### src/rtl/id_ex_hazard_ctrl_pkg.sv
// Shared types and constants for the ID/EX write-side hazard controller.
package id_ex_hazard_ctrl_pkg;

   typedef enum logic {
      StRun   = 1'b0,
      StStall = 1'b1
   } state_e;

   localparam int unsigned WB_W        = 2;
   localparam int unsigned M_W         = 2;
   localparam int unsigned EX_W        = 4;
   localparam int unsigned MEMREAD_BIT = 1;
   localparam logic [4:0]  REG_ZERO    = 5'd0;

endpackage

### src/rtl/id_ex_hazard_ctrl_hazard_compare.sv
// Combinational load-use hazard detection between the ID instruction and a load in ID/EX.
module id_ex_hazard_ctrl_hazard_compare
   import id_ex_hazard_ctrl_pkg::*;
(
   input  logic       idex_mem_read_i,
   input  logic [4:0] idex_rt_i,
   input  logic [4:0] ifid_rs_i,
   input  logic [4:0] ifid_rt_i,
   input  logic       id_uses_rt_i,
   output logic       hz_o
);

   logic rs_match;
   logic rt_match;

   assign rs_match = (idex_rt_i == ifid_rs_i);
   assign rt_match = id_uses_rt_i & (idex_rt_i == ifid_rt_i);

   // A load into $0 produces nothing to wait for.
   assign hz_o = idex_mem_read_i & (idex_rt_i != REG_ZERO) & (rs_match | rt_match);

endmodule

### src/rtl/id_ex_hazard_ctrl.sv
// ID/EX write-side controller: load-use stalls, bubble injection and branch flushes.
// Optional perf counters (stall_count_o, flush_count_o) under HAZARD_PERF_CNT_EN.
module id_ex_hazard_ctrl
   import id_ex_hazard_ctrl_pkg::*;
#(
   parameter int unsigned STALL_CYCLES = 1,
   parameter int unsigned CNT_W        = 4
) (
   input  logic            clk_i,
   input  logic            rst_i,
   input  logic [4:0]      ifid_rs_i,
   input  logic [4:0]      ifid_rt_i,
   input  logic            id_uses_rt_i,
   input  logic            idex_mem_read_i,
   input  logic [4:0]      idex_rt_i,
   input  logic            branch_taken_i,
   input  logic [WB_W-1:0] wb_ctrl_i,
   input  logic [M_W-1:0]  m_ctrl_i,
   input  logic [EX_W-1:0] ex_ctrl_i,
   output logic [WB_W-1:0] wb_ctrl_o,
   output logic [M_W-1:0]  m_ctrl_o,
   output logic [EX_W-1:0] ex_ctrl_o,
   output logic            pc_write_o,
   output logic            ifid_write_o,
   output logic            ifid_flush_o,
   output logic            exmem_flush_o,
`ifdef HAZARD_PERF_CNT_EN
   output logic [31:0]     stall_count_o,
   output logic [31:0]     flush_count_o,
`endif
   output logic            stall_active_o
);

   localparam bit             MultiStall = (STALL_CYCLES > 1);
   localparam logic [CNT_W-1:0] CntInit  = MultiStall ? CNT_W'(STALL_CYCLES - 2) : '0;

   state_e           state_q;
   logic [CNT_W-1:0] cnt_q;
   logic             stall_active_q;
   logic             hz;
   logic             in_stall;

   id_ex_hazard_ctrl_hazard_compare u_hazard_compare (
      .idex_mem_read_i (idex_mem_read_i),
      .idex_rt_i       (idex_rt_i),
      .ifid_rs_i       (ifid_rs_i),
      .ifid_rt_i       (ifid_rt_i),
      .id_uses_rt_i    (id_uses_rt_i),
      .hz_o            (hz)
   );

   assign in_stall = (state_q == StStall);

   always_ff @(posedge clk_i or posedge rst_i) begin
      if (rst_i) begin
         state_q        <= StRun;
         cnt_q          <= '0;
         stall_active_q <= 1'b0;
      end else if (branch_taken_i) begin
         state_q        <= StRun;
         cnt_q          <= '0;
         stall_active_q <= 1'b0;
      end else begin
         unique case (state_q)
            StRun: begin
               if (hz && MultiStall) begin
                  state_q        <= StStall;
                  cnt_q          <= CntInit;
                  stall_active_q <= 1'b1;
               end
            end
            StStall: begin
               if (cnt_q == '0) begin
                  state_q        <= StRun;
                  stall_active_q <= 1'b0;
               end else begin
                  cnt_q <= cnt_q - 1'b1;
               end
            end
            default: begin
               state_q        <= StRun;
               cnt_q          <= '0;
               stall_active_q <= 1'b0;
            end
         endcase
      end
   end

   assign stall_active_o = stall_active_q;

   // Priority: reset, then branch flush, then stall/hazard bubble, then pass-through.
   always_comb begin
      wb_ctrl_o     = '0;
      m_ctrl_o      = '0;
      ex_ctrl_o     = '0;
      pc_write_o    = 1'b0;
      ifid_write_o  = 1'b0;
      ifid_flush_o  = 1'b0;
      exmem_flush_o = 1'b0;
      if (rst_i) begin
         ifid_flush_o  = 1'b1;
         exmem_flush_o = 1'b1;
      end else if (branch_taken_i) begin
         pc_write_o    = 1'b1;
         ifid_write_o  = 1'b1;
         ifid_flush_o  = 1'b1;
         exmem_flush_o = 1'b1;
      end else if (!(in_stall || hz)) begin
         pc_write_o   = 1'b1;
         ifid_write_o = 1'b1;
         wb_ctrl_o    = wb_ctrl_i;
         m_ctrl_o     = m_ctrl_i;
         ex_ctrl_o    = ex_ctrl_i;
      end
   end

`ifdef HAZARD_PERF_CNT_EN
   logic [31:0] stall_count_q;
   logic [31:0] flush_count_q;
   logic        stall_inc;

   assign stall_inc = ~branch_taken_i & (in_stall | hz);

   always_ff @(posedge clk_i or posedge rst_i) begin
      if (rst_i) begin
         stall_count_q <= '0;
         flush_count_q <= '0;
      end else begin
         if (stall_inc && (stall_count_q != '1)) begin
            stall_count_q <= stall_count_q + 32'd1;
         end
         if (branch_taken_i && (flush_count_q != '1)) begin
            flush_count_q <= flush_count_q + 32'd1;
         end
      end
   end

   assign stall_count_o = stall_count_q;
   assign flush_count_o = flush_count_q;
`endif

endmodule
### config.mk
export PLATFORM = asap7
export DESIGN_NAME = id_ex_hazard_ctrl
export DESIGN_NICKNAME = d
export VERILOG_FILES = /design/src/rtl/id_ex_hazard_ctrl_pkg.sv /design/src/rtl/id_ex_hazard_ctrl_hazard_compare.sv /design/src/rtl/id_ex_hazard_ctrl.sv
export SDC_FILE = /design/constraint.sdc
export NUM_CORES = 1
export LEC_CHECK = 0
export ABC_AREA = 1
export CORE_AREA = 1 1 5.1 5.3
export CORNER = BC
export CTS_CLUSTER_DIAMETER = 50
export DETAILED_ROUTE_END_ITERATION = 16
export DIE_AREA = 0 0 6.1 6.3
export DONT_BUFFER_PORTS = 1
export GPL_ROUTABILITY_DRIVEN = 0
export PLACE_DENSITY = 0.67
export SLEW_MARGIN = 15
export SYNTH_ARGS = -nofsm -noshare
export SYNTH_HDL_FRONTEND = slang
export SYNTH_SLANG_ARGS = --single-unit
### constraint.sdc
# times in ps, capacitances in fF
create_clock -name clk_i -period 160 [get_ports clk_i]
set_input_delay 16 -clock clk_i [delete_from_list [all_inputs] [get_ports clk_i]]
set_output_delay 16 -clock clk_i [all_outputs]
set_load 1 [all_outputs]
Yosys cells after proc, flatten, opt, wreduce, memory -nomap -nowiden
Index checks and enable logic that the tools add are counted.
W data, S select, Z words.
{"block": "totals", "reg_bits": 6, "latchBits": 0, "mem_bits_rw": 0, "rom_bits": 0, "input_bits": 28, "output_inout_bits": 13, "word_cells": 41, "mem_count": 0}
{"block": "op_classes", "add_sub_neg": 1, "n_mul": 0, "n_div": 0, "magnitude_cmp": 0, "eq_ne": 3, "shift": 0, "mux": 23, "bitwise_logic": 4, "reduce_logical": 7}
{"operator": "$mux W4", "count": 6}
{"operator": "$mux W2", "count": 6}
{"operator": "$mux W1", "count": 11}
{"operator": "$eq A5 B5 Y1", "count": 2}
{"operator": "$reduce_bool A5 Y1", "count": 1}
{"operator": "$logic_not A4 Y1", "count": 1}
{"operator": "$reduce_and A2 Y1", "count": 2}
{"operator": "$reduce_bool A2 Y1", "count": 2}
{"operator": "$sub A4 B1 Y4 const B", "count": 1}
{"operator": "$and A1 B1 Y1", "count": 3}
{"operator": "$ne A2 B2 Y1 const B", "count": 1}
{"operator": "$logic_or A1 B1 Y1", "count": 1}
{"operator": "$or A1 B1 Y1", "count": 1}

Longest topological paths before layout
Gate-level depths: netlist of the first run.
{"block": "logic_depth", "ltp_word": 8, "depth_mapped": 7, "ltp_nobuf": 6}

Modules after synthesis
Synthesis of the first run repeated with hierarchy kept, for this count alone.
{"block": "hier_totals", "hier_cells": 72, "area_unflattened_um2": 8.719}
{"mod": "id_ex_hazard_ctrl", "instances": 1, "cells_each": 51, "area_each_um2": 5.876, "seq_area_each_um2": 1.895}
{"mod": "id_ex_hazard_ctrl_hazard_compare", "instances": 1, "cells_each": 21, "area_each_um2": 2.843, "seq_area_each_um2": 0.000}

Worst setup path after synthesis of the first run
OpenSTA, ideal clock, no wires.
{"block": "synth_path", "kind": "reg-to-reg", "from": "register cnt_q[0]", "to": "register cnt_q[2]", "setup_time_ps": 14.8, "arrival_time_ps": 134.7, "required_ps": 145.2, "path_slack_ps": 10.5, "path_stages_with_launch": 6, "path_buffers": 0, "period_less_slack_ps": 149.5, "path_cell_list": "DFFASRHQNx1 AND3x1 AOI21x1 AND3x1 XOR2x2 NOR2x1"}
{"block": "synth_between", "elab_chain_cells": 4, "elab_cells_between_ends": 7, "classes_between": "add/sub (1); eq/ne (1); mux (3); reduce/logical (2)"}
{"item": "start, declared", "line": "id_ex_hazard_ctrl.sv:38", "text": "logic [CNT_W-1:0] cnt_q;"}
{"item": "start signal, assigned", "line": "id_ex_hazard_ctrl.sv:68", "text": "cnt_q <= CntInit;"}
{"item": "start signal, assigned", "line": "id_ex_hazard_ctrl.sv:77", "text": "cnt_q <= cnt_q - 1'b1;"}
{"item": "$sub A4 B1 Y4", "line": "id_ex_hazard_ctrl.sv:77"}
{"item": "$mux W4", "line": "id_ex_hazard_ctrl.sv:73", "text": "if (cnt_q == '0) begin"}
{"item": "$mux W4", "line": "id_ex_hazard_ctrl.sv:64", "text": "unique case (state_q)"}
{"item": "$mux W4", "line": "id_ex_hazard_ctrl.sv:59", "text": "end else if (branch_taken_i) begin"}
Parallel ways exist; a longest one is shown, timed or not. The select of a mux whose other input is x is not followed.
A chain may end at the register's enable or synchronous reset.

Worst setup path in the final report of the first run
{"block": "layout_path", "from": "register cnt_q[2]", "to": "register cnt_q[2]"}
The elaborated chain is that of the path after synthesis.

==> results of run 1 <==
-- worst reg2reg max path: stages, from the launching register on --
cell,delay (ps)
DFFASRHQNx1,43
AND3x1,20
AOI21x1,17
AND3x1,26
XOR2x2,21
NOR2x1,7
-- kinds of logic (layout without fill, tap and decap cells) --
group | Yosys count | count (layout) | synth area share
simple gates | 31 | 31 | 0.359
xor+xnor | 11 | 11 | 0.215
compound gates | 9 | 9 | 0.126
buf+inv | 9 | 18 | 0.0586
flops | 5 | 5 | 0.231
other cells | 2 | 6 | 0.0107
-- where the power goes --
| group | switching, W | total [W] | internal, W |
|---|---|---|---|
| clock network | 0.0000185 | 0.0000512 | 0.0000327 |
| registers | 0.0000000000000000000361 | 0.0000255 | 0.0000255 |
| logic | 0.0000182 | 0.0000407 | 0.0000225 |
| total | 0.0000367 | 0.000117 | 0.0000807 |
-- metrics by stage --
stage,cell area [um^2],cells,total power [W],setup WS [ps],util
final,9.94,110,0.000117,12.0,0.606
after global routing,9.94,110,0.000123,8.49,0.606
after CTS,9.87,109,0.000118,12.2,0.602
after detailed placement,9.21,100,0.0000639,13.1,0.562
after global placement,9.21,100,0.0000637,15.5,0.562
after floorplan,8.38,71,0.0000638,10.5,-
-- final cells by class --
type,count,area share
Tap cell,30,0.0880
Timing Repair Buffer,8,0.0616
Sequential cell,5,0.191
Tie cell,6,0.0264
Inverter,6,0.0264
Multi-Input combinational cell,51,0.578
Clock buffer,4,0.0293
-- flip-flops by register name, summed over array words and instances, names as in the netlist --
signal,flops
in_stall,1
cnt_q,4
-- final timing paths --
check                          startpoint       end  slack, ps  cells past startpoint
min in group asynchronous           rst_i  in_stall         14                      4
max reg2reg                      cnt_q[2]  cnt_q[2]         12                      5
max                              cnt_q[2]  cnt_q[2]         12                      5
max in group asynchronous           rst_i  cnt_q[0]        134                      4
min reg2reg                      cnt_q[3]  cnt_q[3]         52                      2
min                        branch_taken_i  cnt_q[1]          2                      2
-- cell usage in the layout (no fill, tap or decap) --
cell	n
NAND3x1	1
TIELOx1	1
OA21x2	3
NAND2x2	1
OAI21x1	1
AND3x1	2
AOI21x1	3
AOI211x1	1
TIEHIx1	5
NOR2x1	11
INVx1	6
AND2x2	1
XNOR2x2	10
DFFASRHQNx1	5
AO21x1	1
XOR2x2	1
NAND2x1	12
BUFx2	10
OR2x4	1
BUFx3	2
NOR3x1	1
OR3x1	1
-- repair_timing --
item,4_1_cts,5_1_grt
resized for setup,0,0
hold buffers,5,1
endpoints found under the hold margin,7,2
-- per-layer routing --
metal,global-route usage,share of wire
M2,0.0928,0.30
M3,0.0765,0.36
M4,0.0287,0.19
M5,0.0479,0.14
M6,0,0
M7,0,0
==> flow_summary.yaml, run 1 <==
detailed_routing:
  wl_m2_um: 44
  dr.pass1.iters: 1
  wl_m3_um: 53
  drt_iter0_markers: 0
  dr_wl_m4_um: 28
  vias_per_cell: 5.13
  drtAntennaViolNets: 0
  vias: 564
  drc_errors: 0
  routed_wl_um: 147
  routedWlPerCell_um: 1.34
placement:
  portBuffers: 0
  place_hpwl_um: 133
pwr:
  ir_worst_vdd_v: 0.00281
  p_leak_nw: 5.85
  p_per_area_mw_per_mm2: 11800
clock_network:
  cts_setup_buffers: 0
  cts_tree: "done"
  cts_buffer_depth: 2
  cts_buffers: 3
  clk-insertion-delay-late_ps: 26
  cts_root_buf: "BUFx2"
  cts.clk_slew.worst_paths_ps: 8
  cts.sinks: 5
  cts-htree-levels: 1
final_layout:
  num_antenna_cells: 0
  synthToLayoutAreaGrowth_pct: 21.1
  multi_input_area_um2: 5.74
  seq_area_um2: 1.90
  layout-drive-gt1-share: 0.363
  nFillCells: 106
  finalNetCount: 109
sta:
  final_max_slew_viol_count: 0
  fmax_ghz: 6.76
  period_needed_ps: 148
  maxSlewHeadroom: 0.805
  finalSetupViolCount: 0
  tns_ps: 0
  fin_worst_skew_ps: 1.16
  period_share: 0.925
  hold_violations: 0
  rsz0062_at_grt: "false"
  worst_pin_slew_ps: 62.3
  fin_hold_ws_ps: 2.00
grt:
  grt_overflow: 0
  grt_pass1_vias: 617
  grt_usage: 0.0487
  grt_pass1_wl_um: 239
  grt_max_degree: 10
logic_synthesis:
  yosysWarnings: 1
  synth_common_cells: "NAND2x1 (12), NOR2x1 (11), XNOR2x2 (10)"
  synthCells: 67
  synth_top_area_share: 0.231
  syn_area_per_cell_um2: 0.123
  syn-cell-area_um2: 8.21
  synth_top_area_cell: "DFFASRHQNx1"
  synth_most_common_cell: "NAND2x1"
  synth.distinct_cells: 21
  synth_seq_cells: 5
  synth-async-reset-ratio: 1.00
  synthFlopType: "DFFASRHQNx1"
  ys_seq_area_frac: 0.231
  ys_top_cells_by_area: "DFFASRHQNx1 (23%), XNOR2x2 (20%), NAND2x1 (13%), NOR2x1 (12%), AOI21x1 (4.3%)"
worst_setup_path:
  critPathKind: "reg2reg"
  cpMaxStageDelayCell: "DFFASRHQNx1"
  cp_cell_sequence: "AND3x1, AOI21x1, AND3x1, XOR2x2, NOR2x1"
  worstPathArrival_ps: 161
  startpoint_type: "flop"
  cp_slowest_stage_delay_ps: 43
  worstPathRequired_ps: 173
  critPathTopFamily: "simple AND/OR/NAND/NOR gates"
  crit_buf_inv: 0
  cp-end-kind: "flop"
  crit_top_cell: "AND3x1"
  crit_fanout: 4
outcome:
  status: "finished clean"
die:
  num_io_pins: 41
  die_height_um: 6.30
  die_x_um: 6.10
  die-area_um2: 38.4
  initial_utilization: 0.500
  row_count: 15
  core_um2: 16.4
run:
  drv_cap: 0
hold_path:
  hold_path_class: "in2reg"
Power figures use the tool's default switching activity.
==> inputs of run 2 (changes only) <==
--- a/config.mk
+++ b/config.mk
@@ -14,6 +14,8 @@
 export DONT_BUFFER_PORTS = 1
 export GPL_ROUTABILITY_DRIVEN = 0
 export PLACE_DENSITY = 0.67
+export REMOVE_ABC_BUFFERS = 1
+export SKIP_CTS_REPAIR_TIMING = 1
 export SLEW_MARGIN = 15
 export SYNTH_ARGS = -nofsm -noshare
 export SYNTH_HDL_FRONTEND = slang
==> run 2 against run 1 <==
Combinational power decreased by 1%. First-iteration DRC count increased by 3. Core utilization decreased by 1.4 points. Wire length decreased by 0.68%. Largest power group unchanged. Largest cell class unchanged. Setup slack got worse by 2.3 ps. Highest routed layer unchanged. Clock skew increased by 0.29 ps. Critical path type unchanged. Clock power increased by 4%. Non-clock buffer count decreased by 3.
==> flow_summary.yaml, run 2 (same netlist as run 1, synthesis figures left out) <==
final_layout:
  top_register: "cnt_q"
  final_cell_mix: "NAND2x1 (12), NOR2x1 (11), XNOR2x2 (10)"
  nFillCells: 109
  final_cells: 107
  num_antenna_cells: 0
  finalNetCount: 106
  synthToLayoutAreaGrowth_pct: 18.3
  largest_register_ffs: 4
  layout-drive-gt1-share: 0.338
  final_common_cell: "NAND2x1"
clock_network:
  clk-insertion-delay-late_ps: 26
  cts_root_buf: "BUFx2"
  cts_buffer_depth: 2
  cts.clk_slew.worst_paths_ps: 9
  cts_buffers: 3
  cts_tree: "done"
  cts.sinks: 5
  cts-htree-levels: 1
worst_setup_path:
  crit_fanout: 4
  r2r_cells: 5
  worstPathRequired_ps: 173
  crit_path_start: "cnt_q[1]"
  r2r-end: "cnt_q[2]"
  r2r_start: "cnt_q[1]"
  worstPathArrival_ps: 163
  cp-end-kind: "flop"
  r2r_slack_ps: 10
  critPathKind: "reg2reg"
  startpoint_type: "flop"
sta:
  fin_ws_ps: 9.66
  finalSetupViolCount: 0
  rsz0062_at_grt: "false"
  hold_violations: 0
  period_needed_ps: 150
  fmax_ghz: 6.65
  final_max_slew_viol_count: 0
  fin_hold_ws_ps: 0.617
  maxSlewHeadroom: 0.803
  worst_pin_slew_ps: 63.2
  fin_worst_skew_ps: 1.45
  period_share: 0.940
  tns_ps: 0
detailed_routing:
  dr_wl_m4_um: 22
  vias_per_cell: 5.03
  wl_m2_um: 44
  drt_iter0_markers: 3
  dr.pass1.iters: 2
  drc_errors: 0
  routed_wl_um: 146
  wl_m3_um: 55
  vias: 538
  drtAntennaViolNets: 0
  routedWlPerCell_um: 1.36
pwr:
  p_leak_nw: 5.59
  fin_total_pwr_w: 0.000119
  ir_worst_vdd_v: 0.00308
  p_per_area_mw_per_mm2: 12200
die:
  initial_utilization: 0.500
  die_x_um: 6.10
  die_height_um: 6.30
  row_count: 15
  num_io_pins: 41
  core_um2: 16.4
  die-area_um2: 38.4
placement:
  placedCellCount: 99
  place_ws_ps: 11.0
  portBuffers: 0
  place_hpwl_um: 129
outcome:
  status: "finished clean"
grt:
  grt_overflow: 0
  grt_usage: 0.0454
  grt_pass1_wl_um: 220
  grt_max_degree: 10
  grt_pass1_vias: 576
run:
  drv_cap: 0
hold_path:
  hold_end: "cnt_q[1]"
  worst_hold_startpoint: "branch_taken_i"
  hold_path_class: "in2reg"
  whs_path_depth: 2
run 2: cell types whose count changed in the layout (fill, tap and decap cells not counted), sizes merged:
cell  change
BUF       -3
run 2: report_power, final:
part | switching [W] | internal (W) | leakage [nW]
registers | 0.0000000000000000000394 | 0.0000254 | 0.496
logic | 0.0000182 | 0.0000221 | 4.92
clock network | 0.0000202 | 0.0000328 | 0.174
total | 0.0000384 | 0.0000803 | 5.59
run 2: routing by layer:
layer / up-vias / global-route usage / part of all wire
M7: - / 0 / 0
M4: 23 / 0.0310 / 0.15
M5: 0 / 0.0511 / 0.16
M2: 251 / 0.0782 / 0.30
M3: 46 / 0.0700 / 0.38
M6: 0 / 0 / 0
M1: 218 / - / -
run 2: worst max-delay path by stage:
stage	endpoint	slack, ps	cells past startpoint
after floorplan	cnt_q[2]	11	5
after global placement	cnt_q[2]	14	5
after detailed placement	cnt_q[2]	11	5
after CTS	cnt_q[2]	10	5
after global routing	cnt_q[2]	6	5
final	cnt_q[2]	10	5
run 2: critical path, stage by stage (launching register included):
cell and delay, ps:
DFFASRHQNx1 47, AND3x1 20, AOI21x1 16, AND3x1 25, XOR2x2 22, NOR2x1 7
run 2: area by class of cell:
cell class / instances / area (um^2) / area share
inverters: 6 / 0.262 / 0.0270
repair buffers: 5 / 0.379 / 0.0390
clock buffers: 4 / 0.292 / 0.0300
flip-flops and latches: 5 / 1.90 / 0.195
well taps: 30 / 0.875 / 0.0901
tie cells: 6 / 0.262 / 0.0270
multi-input cells: 51 / 5.74 / 0.592
run 2: per-stage QoR:
stage / instance area [um^2] / utilization
after floorplan: 8.16 / -
after global placement: 9.13 / 0.556
after detailed placement: 9.13 / 0.556
after CTS: 9.42 / 0.574
after global routing: 9.71 / 0.592
final: 9.71 / 0.592
